File: src/rtl/bsg_mul_iterative_result_queue.sv
// bsg_mul_iterative_result_queue
// Credit-based wrapper around an iterative multiplier. It decodes operand
// signedness, remembers {op, tag} for each in-flight request, selects the
// low or high product half on completion and returns results in issue order.
// Optional build macro: BSG_MUL_ITERATIVE_RESULT_QUEUE_OVF_EN adds a per-entry
// overflow bit (upper half nonzero on MUL); when undefined, ovf_o is tied to 0.
module bsg_mul_iterative_result_queue #(
  parameter int width_p     = 32,
  parameter int els_p       = 2,
  parameter int tag_width_p = 4
) (
  input  logic                     clk_i,
  input  logic                     reset_n_i,
  input  logic                     issue_v_i,
  input  logic [1:0]               issue_op_i,
  input  logic [tag_width_p-1:0]   issue_tag_i,
  output logic                     issue_ready_o,
  output logic                     opA_is_signed_o,
  output logic                     opB_is_signed_o,
  input  logic                     mul_v_i,
  input  logic [2*width_p-1:0]     mul_result_i,
  output logic                     mul_yumi_o,
  output logic                     v_o,
  output logic [width_p-1:0]       data_o,
  output logic [tag_width_p-1:0]   tag_o,
  output logic                     ovf_o,
  input  logic                     ready_i
);

  localparam int ptr_w_lp = $clog2(els_p);
  localparam int cnt_w_lp = ptr_w_lp + 1;

  localparam logic [1:0] op_mul_lp    = 2'b00;
  localparam logic [1:0] op_mulh_lp   = 2'b01;
  localparam logic [1:0] op_mulhsu_lp = 2'b10;

  // Storage: op-info queue and result queue share the same depth
  logic [1:0]             info_op_mem  [els_p];
  logic [tag_width_p-1:0] info_tag_mem [els_p];
  logic [width_p-1:0]     res_data_mem [els_p];
  logic [tag_width_p-1:0] res_tag_mem  [els_p];

  logic [ptr_w_lp-1:0] info_wr_ptr_reg, info_wr_ptr_next;
  logic [ptr_w_lp-1:0] info_rd_ptr_reg, info_rd_ptr_next;
  logic [ptr_w_lp-1:0] res_wr_ptr_reg,  res_wr_ptr_next;
  logic [ptr_w_lp-1:0] res_rd_ptr_reg,  res_rd_ptr_next;
  logic [cnt_w_lp-1:0] info_count_reg,  info_count_next;
  logic [cnt_w_lp-1:0] res_count_reg,   res_count_next;

  logic [cnt_w_lp:0]   occupancy;
  logic                info_fire;
  logic                res_pop;
  logic [1:0]          head_op;
  logic [width_p-1:0]  prod_lo;
  logic [width_p-1:0]  prod_hi;
  logic [width_p-1:0]  sel_data;

  // Signedness only depends on the op being issued this cycle
  assign opA_is_signed_o = (issue_op_i == op_mulh_lp) || (issue_op_i == op_mulhsu_lp);
  assign opB_is_signed_o = (issue_op_i == op_mulh_lp);

  // Credit check uses registered counts only, so a pop frees a slot next cycle
  assign occupancy     = {1'b0, info_count_reg} + {1'b0, res_count_reg};
  assign issue_ready_o = occupancy < (cnt_w_lp+1)'(els_p);
  assign info_fire     = issue_v_i & issue_ready_o;

  // A result is only consumed when we know which request it belongs to
  assign mul_yumi_o = mul_v_i & (info_count_reg != '0) & reset_n_i;

  assign head_op  = info_op_mem[info_rd_ptr_reg];
  assign prod_lo  = mul_result_i[width_p-1:0];
  assign prod_hi  = mul_result_i[2*width_p-1:width_p];
  assign sel_data = (head_op == op_mul_lp) ? prod_lo : prod_hi;

  assign v_o     = (res_count_reg != '0);
  assign res_pop = v_o & ready_i;
  // Outputs are forced to zero while empty so stale entries never leak out
  assign data_o  = v_o ? res_data_mem[res_rd_ptr_reg] : '0;
  assign tag_o   = v_o ? res_tag_mem[res_rd_ptr_reg]  : '0;

`ifdef BSG_MUL_ITERATIVE_RESULT_QUEUE_OVF_EN
  logic res_ovf_mem [els_p];
  logic sel_ovf;

  assign sel_ovf = (head_op == op_mul_lp) && (prod_hi != '0);
  assign ovf_o   = v_o & res_ovf_mem[res_rd_ptr_reg];

  // Overflow flag travels with its result entry
  always_ff @(posedge clk_i) begin
    if (mul_yumi_o) res_ovf_mem[res_wr_ptr_reg] <= sel_ovf;
  end
`else
  assign ovf_o = 1'b0;
`endif

  // Queue payload writes; no reset needed since counts gate every read
  always_ff @(posedge clk_i) begin
    if (info_fire) begin
      info_op_mem[info_wr_ptr_reg]  <= issue_op_i;
      info_tag_mem[info_wr_ptr_reg] <= issue_tag_i;
    end
    if (mul_yumi_o) begin
      res_data_mem[res_wr_ptr_reg] <= sel_data;
      res_tag_mem[res_wr_ptr_reg]  <= info_tag_mem[info_rd_ptr_reg];
    end
  end

  // Next pointer/count values; simultaneous push and pop leave counts unchanged
  always_comb begin
    info_wr_ptr_next = info_wr_ptr_reg;
    info_rd_ptr_next = info_rd_ptr_reg;
    res_wr_ptr_next  = res_wr_ptr_reg;
    res_rd_ptr_next  = res_rd_ptr_reg;
    info_count_next  = info_count_reg;
    res_count_next   = res_count_reg;

    if (info_fire)  info_wr_ptr_next = info_wr_ptr_reg + ptr_w_lp'(1);
    if (mul_yumi_o) info_rd_ptr_next = info_rd_ptr_reg + ptr_w_lp'(1);
    if (mul_yumi_o) res_wr_ptr_next  = res_wr_ptr_reg + ptr_w_lp'(1);
    if (res_pop)    res_rd_ptr_next  = res_rd_ptr_reg + ptr_w_lp'(1);

    if (info_fire && !mul_yumi_o)      info_count_next = info_count_reg + cnt_w_lp'(1);
    else if (!info_fire && mul_yumi_o) info_count_next = info_count_reg - cnt_w_lp'(1);

    if (mul_yumi_o && !res_pop)      res_count_next = res_count_reg + cnt_w_lp'(1);
    else if (!mul_yumi_o && res_pop) res_count_next = res_count_reg - cnt_w_lp'(1);
  end

  // Pointer/count registers; reset drops every queued op and result
  always_ff @(posedge clk_i) begin
    if (!reset_n_i) begin
      info_wr_ptr_reg <= '0;
      info_rd_ptr_reg <= '0;
      res_wr_ptr_reg  <= '0;
      res_rd_ptr_reg  <= '0;
      info_count_reg  <= '0;
      res_count_reg   <= '0;
    end else begin
      info_wr_ptr_reg <= info_wr_ptr_next;
      info_rd_ptr_reg <= info_rd_ptr_next;
      res_wr_ptr_reg  <= res_wr_ptr_next;
      res_rd_ptr_reg  <= res_rd_ptr_next;
      info_count_reg  <= info_count_next;
      res_count_reg   <= res_count_next;
    end
  end

endmodule

File: config.mk
export PLATFORM = asap7
export DESIGN_NAME = bsg_mul_iterative_result_queue
export DESIGN_NICKNAME = d
export VERILOG_FILES = /design/src/rtl/bsg_mul_iterative_result_queue.sv
export SDC_FILE = /design/constraint.sdc
export NUM_CORES = 1
export LEC_CHECK = 0
export BUFFER_PORTS_ARGS = -buffer_cell BUFx2_ASAP7_75t_R
export CAP_MARGIN = 10
export CORE_ASPECT_RATIO = 0.8
export CORE_MARGIN = 1
export CORE_UTILIZATION = 56
export CORNER = BC
export CTS_CLUSTER_DIAMETER = 5
export DETAILED_ROUTE_END_ITERATION = 7
export GPL_TIMING_DRIVEN = 0
export PLACE_DENSITY_LB_ADDON = 0.15
export SLEW_MARGIN = 10
export SYNTH_ARGS = -nofsm -noshare
export SYNTH_HDL_FRONTEND = slang
export SYNTH_SLANG_ARGS = --single-unit
File: constraint.sdc
# times in ps, capacitances in fF
create_clock -name clk_i -period 240 [get_ports clk_i]
set_clock_uncertainty 20 [all_clocks]
set_input_delay 12 -clock clk_i [delete_from_list [all_inputs] [get_ports clk_i]]
set_output_delay 12 -clock clk_i [all_outputs]
set_load 0.5 [all_outputs]
-- After elaboration in Yosys (flattened, before gate mapping)
Memories as Yosys holds them, arrays and structs flattened. A register that Yosys moved wholly into a read port is not among the register bits.
Cells that the tools add are included.
- flip-flop bits (word level): 8
- RAM bits: 84
- input port bits: 75
- output and inout port bits: 42
- word-level logic and storage cells: 58
- memories kept: 4
- add/sub/neg operators: 9
- order comparisons: 1
- eq/ne operators: 2
- mux-type cells: 19
- bitwise gates (word level): 4
- reductions and logical operators: 13
- memory list (memory ; depth ; width ; rd ports ; clocked after memory_dff ; write ports ; line ; text):
    res_data_mem ; 2 ; 32 ; 1 ; 1 ; 1 ; 40 ; logic [width_p-1:0] res_data_mem [els_p];
    info_tag_mem ; 2 ; 4 ; 1 ; 1 ; 1 ; 39 ; logic [tag_width_p-1:0] info_tag_mem [els_p];
    res_tag_mem ; 2 ; 4 ; 1 ; 1 ; 1 ; 41 ; logic [tag_width_p-1:0] res_tag_mem [els_p];
    info_op_mem ; 2 ; 2 ; 1 ; 1 ; 1 ; 38 ; logic [1:0] info_op_mem [els_p];
- operators by type and width (kind ; count):
    two-way mux 32 bit ; 2
    two-way mux 1 bit ; 12
    two-way mux 2 bit ; 4
    nonzero test 2 bit ; 4
    adder 1 bit, second input constant ; 4
    adder 2 x 1 -> 2 bit, second input constant ; 2
    bitwise AND 1 bit ; 4
    logical AND 1 bit ; 4
    two-way mux 4 bit ; 1
    subtractor 2 x 1 -> 2 bit, second input constant ; 2
    adder 2 x 2 -> 3 bit ; 1
    zero test 1 bit ; 3
    < comparator 3 x 2 -> 1 bit, second input constant ; 1
    == test 2 x 1 -> 1 bit, second input constant ; 1
    == test 2 bit, second input constant ; 1
    zero test 2 bit ; 1
    logical OR 1 bit ; 1

-- Longest topological paths before layout
Gate-level depths: netlist of the first run.
- word-level depth: 7
- mapped depth: 8
- mapped depth without buffers: 5

-- Least setup slack after synthesis of the first run
OpenSTA, ideal clock, no wires.
- kind: register to register
- start point: register info_count_reg[0]
- end point: memory res_data_mem[1][10]
- library setup time: 10.1 ps
- arrival time: 173.7 ps
- data required time: 209.9 ps
- path slack: 36.2 ps
- stages on the path, launching flop included: 7
- buffers on the path: 2
- period minus slack after synthesis: 203.8 ps
- cell sequence: DFFHQNx1 -> AND2x4 -> OR2x2 -> BUFx6f -> BUFx3 -> OR4x1 -> OA211x2
- cells in the longest elaborated chain, start to end: 5
- RTL lines (what ; line ; text):
    start: declaration ; 47 ; logic [cnt_w_lp-1:0] info_count_reg, info_count_next;
    start signal: assignment ; 143 ; info_count_reg <= info_count_next;
    nonzero test 2 bit ; 68 ; assign mul_yumi_o = mul_v_i & (info_count_reg != '0) & reset_n_i;
    bitwise AND 1 bit (2 in a row) ; 68 ;
    two-way mux 1 bit ; 102 ; if (mul_yumi_o) begin
    two-way mux 1 bit (not written as such) ; 103 ; res_data_mem[res_wr_ptr_reg] <= sel_data;
    end: declaration ; 40 ;
No other way between the ends.

==> results of run 1 <==
worst paths after layout:
path | from | to | slack [ps] | depth (start not counted)
setup / recovery | flip-flop | res_data_mem[0][16] | 5 | 8
hold / removal | mul_result_i[43] | res_data_mem[0][11] | -0.4 | 5
setup reg to reg | flip-flop | res_data_mem[0][16] | 5 | 8
hold reg to reg | res_tag_mem[1][1] | res_tag_mem[1][1] | 15 | 1
synth_stat cells:
master,n
AND2x2,6
NAND3x1,1
OR4x1,130
BUFx4f,4
TIELOx1,1
AOI21x1,8
OA211x2,69
NAND2x1,74
DFFHQNx1,94
AO21x1,18
BUFx2,42
NOR2x1,12
AND2x4,2
AND3x1,30
BUFx12f,1
BUFx6f,9
OA21x2,6
XNOR2x2,1
NAND2x2,1
INVx1,42
XOR2x2,1
OR3x1,7
OAI21x1,8
BUFx3,15
NAND3x2,1
AND4x1,2
OR2x2,2
AND3x2,11
INVx2,2
routing by layer:
| metal | global-route usage (%) | up-vias |
|---|---|---|
| M1 | - | 2887 |
| M2 | 32.4 | 3939 |
| M3 | 29.4 | 842 |
| M4 | 4.96 | 95 |
| M5 | 2.84 | 2 |
| M6 | 0 | 0 |
| M7 | 0 | - |
final cells by class:
| type | instances | area share, % |
|---|---|---|
| Inverter | 44 | 1.87 |
| Tap cell | 76 | 2.12 |
| Buffer | 71 | 6.27 |
| Timing Repair Buffer | 344 | 24.0 |
| Clock buffer | 15 | 1.81 |
| Clock inverter | 1 | 0.0697 |
| Multi-Input combinational cell | 390 | 37.7 |
| Sequential cell | 94 | 26.2 |
| Tie cell | 1 | 0.0418 |
worst reg2reg max path: stages, from the launching register on:
cell,delay [ps]
DFFHQNx1,40
BUFx6f,18
NAND3x2,18
OAI21x1,30
BUFx2,38
OR4x1,31
BUFx2,15
AND3x1,12
BUFx2,13
through the flow:
stage          setup slack [ps]  hold WS (ps)  instances
6_report                   5.16        -0.397       1036
5_1_grt                    1.47         -1.65       1036
4_1_cts                    1.34         -25.1        968
3_5_place_dp               23.7          6.98        789
3_3_place_gp               25.1          6.83        789
2_1_floorplan              36.2         -4.42        600
power groups by stage:
stage               Clock [mW]  Combinational [mW]  Sequential (mW)
finish                   0.398               0.876             1.12
global route             0.415               0.903             1.13
CTS                      0.395               0.836             1.12
detailed placement           0               0.751             1.15
global placement             0               0.741             1.15
floorplan                    0               0.632             1.14
logic make-up (layout without fill, tap and decap cells):
logic type,Yosys count,after routing
AND/OR/NAND/NOR,279,279
other,1,1
flip-flops,94,94
XOR/XNOR,2,2
buffers and inverters,115,475
AO/OA/AOI/OAI,109,109
repair_timing:
action                                 CTS  global route
hold buffers                           163            68
cloned                                   0             0
gates resized for setup                  2             5
setup endpoints to repair               10            12
endpoints found under the hold margin   86            57
==> impl_metrics.yaml, run 1 <==
finish:
  diodes: 0
  post-route-util_pct: 79.0
  mostFrequentLayoutCells: "383 x BUFx2, 130 x OR4x1, 94 x DFFHQNx1"
  fin_nets: 1030
  top_regs: "res_data_mem: 64 flops, info_tag_mem: 8 flops, res_tag_mem: 8 flops"
  multi_input_area_um2: 39.4
  nFillCells: 616
  final_common_cell: "BUFx2"
  final_area_um2: 105
  largest_reg_flops: 64
  syn_to_final_growth_pct: 39.2
  seq_area_um2: 27.4
  regMostFlops: "res_data_mem"
  drive_gt1_share_pct: 55.6
routing:
  drtIter0Drc: 153
  avgRoutedWirePerCell_um: 2.18
  routed_wl_mm: 2.26
  top_layer: "M6"
  vias_per_cell: 7.50
  m3_length_mm: 1.11
  wl_m4_um: 326
  wl_m2_um: 760
  first_pass_iters: 4
  route.vias.total: 7765
  ant_nets: 0
  route.detailed.drc: 0
sta:
  period_share_pct: 97.9
  whs_ps: -0.397
  slew_headroom_pct: 77.3
  fmax_ghz: 4.26
  worst_slew_pin_slew_ps: 72.6
  period_needed_ps: 235
  finalSetupTns_ps: 0
  setup_viol: 0
  rsz0062_at_grt: "false"
  slew_violations: 0
  finalHoldViolCount: 1
floorplan:
  fp.dieArea_um2: 185
  rows: 38
  core_region_area_um2: 132
  dieWidth_um: 15.0
  num_io_pins: 117
  start_util_pct: 56.8
  fp.dieH_um: 12.4
place:
  port_buffers: 113
  gp_congestion: 0.570
  dp_hpwl_mm: 1.44
  dpl_cell_area_um2: 85.6
flow_run:
  drv_cap: 0
yosys:
  seq_area_frac_synth_pct: 36.5
  synthXorXnorAreaFrac_pct: 0.427
  yosys_warnings: 1
  ys_ff_latch: 94
  synth.area.top_cells: "DFFHQNx1 36%, OR4x1 18%, OA211x2 11%"
  yosys.cell_types.count: 29
  synthCells: 600
  synth.largest_area_cell: "DFFHQNx1"
  syn_nets: 675
  synth_comb_area_leader: "simple AND/OR/NAND/NOR gates"
  synth_compound_area_share_pct: 16.1
  syn_area_um2: 75.2
  synth.avg_cell_area_um2: 0.125
  synthSimpleGateAreaFrac_pct: 35.8
  synth_top_area_share_pct: 36.5
  synth_fa_ha_area_share_pct: 0
outcome:
  run_status: "finished, violations left"
  violations: "hold timing"
global_route:
  grt_max_degree: 15
  grt.overflow.total: 0
  grtUsageTotal_pct: 14.3
  grt_pass1_vias: 6954
  grt_pass1_wl_mm: 3.40
clocking:
  clk_pin_slew_ps: 21
  cts_setup_buffers: 0
  cts_root_buf: "BUFx4"
  cts_tree: "built"
  cts_max_path_buffers: 2
  cts_buffers: 9
  cts.sinks: 94
  clock_latency_ps: 50
  h-tree-depth: 3
setup_path:
  cp_slowest_cell: "DFFHQNx1"
  crit_family: "buffers and inverters"
  end_kind: "flip-flop"
  cp_max_fo: 10
  critPathRequiredTime_ps: 270
  max_stage_delay_ps: 40
  cp-start-kind: "flip-flop"
  crit_buf_inv: 4
  worstSetupPathType: "reg2reg"
  critPathMostFrequentCell: "BUFx2"
  cp.arrival_ps: 265
  worstPathCellList: "BUFx6f > NAND3x2 > OAI21x1 > BUFx2 > OR4x1 > BUFx2 > AND3x1 > BUFx2"
pwr:
  power_density_nw_per_um2: 22900
  power_mw: 2.40
  pwr-share-comb_pct: 36.6
  p_leak_nw: 72.4
  p_clk_share_pct: 16.6
  internal_power_mw: 1.65
  swShare_pct: 30.9
  power_frac_seq_pct: 46.8
  ir_drop_uv: 8350
  switchingPower_mw: 0.741
hold_path:
  hp-class: "in2reg"
Note: power is estimated with default switching activity, not from simulation.
==> inputs of run 2 (changes only) <==
Settings changed: BUFFER_PORTS_ARGS -buffer_cell BUFx2_ASAP7_75t_R to -buffer_cell BUFx4_ASAP7_75t_R.
==> run 2 against run 1 <==
Compared with the run above: the flow now finishes without violations; via count down 1.9%; combinational power rose by 11%; critical path depth down 3; hold slack improved by 2.9 ps; flip-flop and latch count did not move; sequential share of layout area is 0.47 points lower; wire length rose by 0.80%; critical endpoint is now tag_o[2].
==> impl_metrics.yaml, run 2 (synthesized netlist as in run 1, its figures left out) <==
finish:
  mostFrequentLayoutCells: "249 x BUFx2, 130 x OR4x1, 122 x BUFx4"
  regMostFlops: "res_data_mem"
  final_area_um2: 107
  syn_to_final_growth_pct: 41.7
  largest_reg_flops: 64
  final_common_cell: "BUFx2"
  drive_gt1_share_pct: 54.7
  top_regs: "res_data_mem: 64 flops, info_tag_mem: 8 flops, res_tag_mem: 8 flops"
  nFillCells: 614
  post-route-util_pct: 80.5
  fin_nets: 1013
  diodes: 0
clocking:
  h-tree-depth: 3
  cts_buffers: 9
  clk_pin_slew_ps: 21
  cts_max_path_buffers: 2
  cts_root_buf: "BUFx4"
  clock_latency_ps: 49
  cts_tree: "built"
  cts.sinks: 94
sta:
  fmax_ghz: 4.26
  whs_ps: 2.50
  worst_slew_pin_slew_ps: 73.6
  rsz0062_at_grt: "true"
  period_share_pct: 97.8
  slew_headroom_pct: 77.0
  slew_violations: 0
  setup_viol: 0
  period_needed_ps: 235
  finalHoldViolCount: 0
floorplan:
  fp.dieH_um: 12.4
  core_region_area_um2: 132
  fp.dieArea_um2: 185
  num_io_pins: 117
  start_util_pct: 56.8
  rows: 38
  dieWidth_um: 15.0
routing:
  avgRoutedWirePerCell_um: 2.24
  first_pass_iters: 4
  route.detailed.drc: 0
  vias_per_cell: 7.48
  route.vias.total: 7621
  routed_wl_mm: 2.28
  ant_nets: 0
  drtIter0Drc: 266
place:
  dpl_cell_area_um2: 88.9
  dp_hpwl_mm: 1.44
  port_buffers: 113
  gp_congestion: 0.574
setup_path:
  reg2reg_to: "res_count_reg[1]"
  end_kind: "output pin"
  cp_max_fo: 10
  critPathRequiredTime_ps: 208
  cp.arrival_ps: 203
  r2r_cells: 8
  cp_slowest_cell: "DFFHQNx1"
  worstPathCellList: "BUFx2 > BUFx2 > NAND2x1 > OA211x2 > BUFx4"
  critPathMostFrequentCell: "BUFx2"
  max_stage_delay_ps: 38
  r2r_setup_slack_ps: 12
  crit_buf_inv: 3
  cp-start-kind: "flip-flop"
  crit_family: "buffers and inverters"
  r2r_start: "info_count_reg[0]"
  worstSetupPathType: "reg2out"
hold_path:
  hp-class: "in2reg"
  min_to: "info_count_reg[1]"
  whs_path_depth: 6
  hp-start: "mul_v_i"
global_route:
  grt_max_degree: 15
  grt_pass1_wl_mm: 3.43
  grt.overflow.total: 0
  grt_pass1_vias: 7089
  grtUsageTotal_pct: 14.5
pwr:
  p_leak_nw: 73.7
  power_density_nw_per_um2: 23300
  ir_drop_uv: 8150
  power_mw: 2.48
flow_run:
  drv_cap: 0
outcome:
  run_status: "finished, final reports clean"
## run 2: area by class of cell
class	count	area (um^2)	area share, %
inverters	44	1.95	1.83
clock inverters	2	0.146	0.137
flip-flops and latches	94	27.4	25.7
plain buffers	71	6.60	6.20
clock buffers	14	1.65	1.55
tie cells	1	0.0437	0.0410
well taps	76	2.22	2.08
repair buffers	327	27.2	25.5
multi-input cells	390	39.4	36.9
## run 2: power breakdown
group          internal (mW)  total, mW  switching [mW]  leakage, nW
clock network          0.171      0.377           0.206         1.41
logic                  0.569      0.976           0.407         58.0
registers              0.979       1.13           0.148         14.3
total                   1.72       2.48           0.761         73.7
## run 2: how the worst max path moves through the flow
stage | cells after the start | slack [ps] | endpoint | start
after floorplan | 6 | 36 | res_data_mem[1][10] | info_count_reg[0]
after global placement | 6 | 25 | res_data_mem[1][7] | info_count_reg[0]
after detailed placement | 6 | 25 | res_data_mem[1][29] | info_count_reg[0]
after CTS | 6 | 0.9 | data_o[23] | res_count_reg[0]
after global routing | 5 | -0.8 | data_o[27] | flip-flop
final | 5 | 5 | tag_o[2] | flip-flop
## run 2: metrics by stage
stage                     setup slack [ps]  setup TNS [ps]  std cells
after CTS                            0.870               0        967
after detailed placement              24.9               0        789
after global routing                -0.757          -0.822       1019
after floorplan                       36.2               0        600
final                                 5.18               0       1019
after global placement                25.3               0        789
## run 2: what timing repair did
action	4_1_cts	5_1_grt
setup buffers	0	4
hold endpoints to repair	86	48
resized for setup	5	3
hold buffers	162	48
setup endpoints to repair	10	25
## run 2: tightest hold or removal path, stage by stage
cell     delay [ps]
BUFx2            10
BUFx2            11
BUFx4            17
BUFx2            14
OR4x1            13
AOI21x1           7
## run 2: per-layer routing
layer | vias to the layer above | global-route usage [%] | wire [um]
M7 | - | 0 | 0
M5 | 0 | 3.82 | 80
M3 | 795 | 30.2 | 1120
M4 | 98 | 4.72 | 331
M2 | 3875 | 31.8 | 751
M1 | 2853 | - | -
M6 | 0 | 0 | 0
==> inputs of run 3 (changes only) <==
==> constraint.sdc (replaced) <==
# times in ps, capacitances in fF
create_clock -name clk_i -period 240 [get_ports clk_i]
set_clock_uncertainty 20 [all_clocks]
set_input_delay 0 -clock clk_i [delete_from_list [all_inputs] [get_ports clk_i]]
set_output_delay 0 -clock clk_i [all_outputs]
set_load 0.5 [all_outputs]
==> run 3 against run 2 <==
Compared with the run above: largest power group unchanged; via count rose by 8.3%; register-to-register slack got worse by 3 ps; clock-buffer cell count did not move; clock power barely moved; hold slack improved by 1.5 ps; critical path depth did not move; non-clock buffer count rose by 106; die area did not move.
==> impl_metrics.yaml, run 3 (synthesized netlist as in run 1, its figures left out) <==
clocking:
  cts_tree: "built"
  cts.sinks: 94
  clock_latency_ps: 50
  h-tree-depth: 3
  cts_max_path_buffers: 2
  cts_buffers: 9
  clk_pin_slew_ps: 22
  cts_root_buf: "BUFx4"
floorplan:
  dieWidth_um: 15.0
  fp.dieH_um: 12.4
  num_io_pins: 117
  start_util_pct: 56.8
  fp.dieArea_um2: 185
  rows: 38
  core_region_area_um2: 132
sta:
  worst_slew_pin_slew_ps: 57.1
  period_needed_ps: 237
  rsz0062_at_grt: "false"
  period_share_pct: 98.7
  slew_violations: 0
  setup_viol: 0
  fmax_ghz: 4.22
  finalHoldViolCount: 0
  slew_headroom_pct: 82.1
  finalSetupTns_ps: 0
setup_path:
  worstSetupPathType: "reg2out"
  cp_max_fo: 10
  critPathRequiredTime_ps: 220
  cp-start-kind: "flip-flop"
  cp.arrival_ps: 217
  end_kind: "output pin"
pwr:
  ir_drop_uv: 8370
  power_density_nw_per_um2: 21700
  p_leak_nw: 81.3
routing:
  vias_per_cell: 7.34
  first_pass_iters: 4
  wl_m4_um: 338
  ant_nets: 0
  m3_length_mm: 1.25
  avgRoutedWirePerCell_um: 2.21
  wl_m2_um: 791
  top_layer: "M7"
  drtIter0Drc: 234
  route.detailed.drc: 0
  route.vias.total: 8257
  routed_wl_mm: 2.49
place:
  port_buffers: 113
  dp_hpwl_mm: 1.44
  dpl.cell_count: 789
  gp_congestion: 0.574
finish:
  post-route-util_pct: 86.2
  drive_gt1_share_pct: 59.4
  mostFrequentLayoutCells: "360 x BUFx2, 130 x OR4x1, 122 x BUFx4"
  multi_input_area_um2: 39.4
  syn_to_final_growth_pct: 51.9
  diodes: 0
  final_common_cell: "BUFx2"
  nFillCells: 520
  top_regs: "res_data_mem: 64 flops, info_tag_mem: 8 flops, res_tag_mem: 8 flops"
  regMostFlops: "res_data_mem"
  seq_area_um2: 27.4
  fin_nets: 1119
  finalNonFillerCells: 1125
  largest_reg_flops: 64
global_route:
  grt_pass1_vias: 7094
  grtUsageTotal_pct: 14.5
  grt_pass1_wl_mm: 3.41
  grt.overflow.total: 0
  grt_max_degree: 20
hold_path:
  hp-class: "in2reg"
outcome:
  run_status: "finished, final reports clean"
flow_run:
  drv_cap: 0
run 3: metrics by stage:
step | hold slack (ps) | power (mW) | setup slack, ps | cell area [um^2]
after floorplan | -16.4 | 1.77 | 36.2 | 75.2
after global placement | -5.15 | 1.91 | 25.3 | 88.9
after detailed placement | -5.16 | 1.93 | 24.9 | 88.9
after CTS | -32.4 | 2.34 | 3.85 | 103
after global routing | 2.38 | 2.53 | 0.279 | 114
final | 3.96 | 2.48 | 3.03 | 114
run 3: worst paths after layout:
| path | slack (ps) | startpoint | end | cells after the start |
|---|---|---|---|---|
| max | 3 | flip-flop | data_o[30] | 5 |
| min | 4 | mul_result_i[8] | res_data_mem[0][8] | 6 |
| max reg2reg | 9 | flip-flop | res_data_mem[1][8] | 9 |
| min reg2reg | 16 | res_tag_mem[1][1] | res_tag_mem[1][1] | 1 |
run 3: power breakdown:
group / internal [mW] / switching [mW] / leakage, nW
Clock: 0.171 / 0.206 / 1.41
Sequential: 0.973 / 0.147 / 14.4
Combinational: 0.567 / 0.416 / 65.5
Total: 1.71 / 0.768 / 81.3
run 3: layout make-up:
type,count,area share (%)
plain buffers,70,5.55
inverters,44,1.71
multi-input cells,390,34.5
repair buffers,434,30.7
clock buffers,14,1.44
clock inverters,2,0.128
flip-flops and latches,94,24.0
well taps,76,1.94
tie cells,1,0.0383
run 3: what timing repair did:
item,in CTS,in global routing
gates resized for setup,0,1
hold buffers,165,152
setup buffers,0,4
hold endpoints to repair,90,62
gates cloned,0,0
setup endpoints to repair,10,2
run 3: per-layer routing:
| layer | track usage (%) | up-vias |
|---|---|---|
| M7 | 0 | - |
| M2 | 32.0 | 4182 |
| M5 | 4.20 | 2 |
| M4 | 4.26 | 131 |
| M1 | - | 3065 |
| M6 | 0 | 2 |
| M3 | 30.2 | 875 |
run 3: worst max-delay path, cell delays in order, from the launching register on:
cell      delay [ps]
DFFHQNx1          38
BUFx2             24
BUFx2             38
NAND2x1           11
OA211x2           30
BUFx4             19
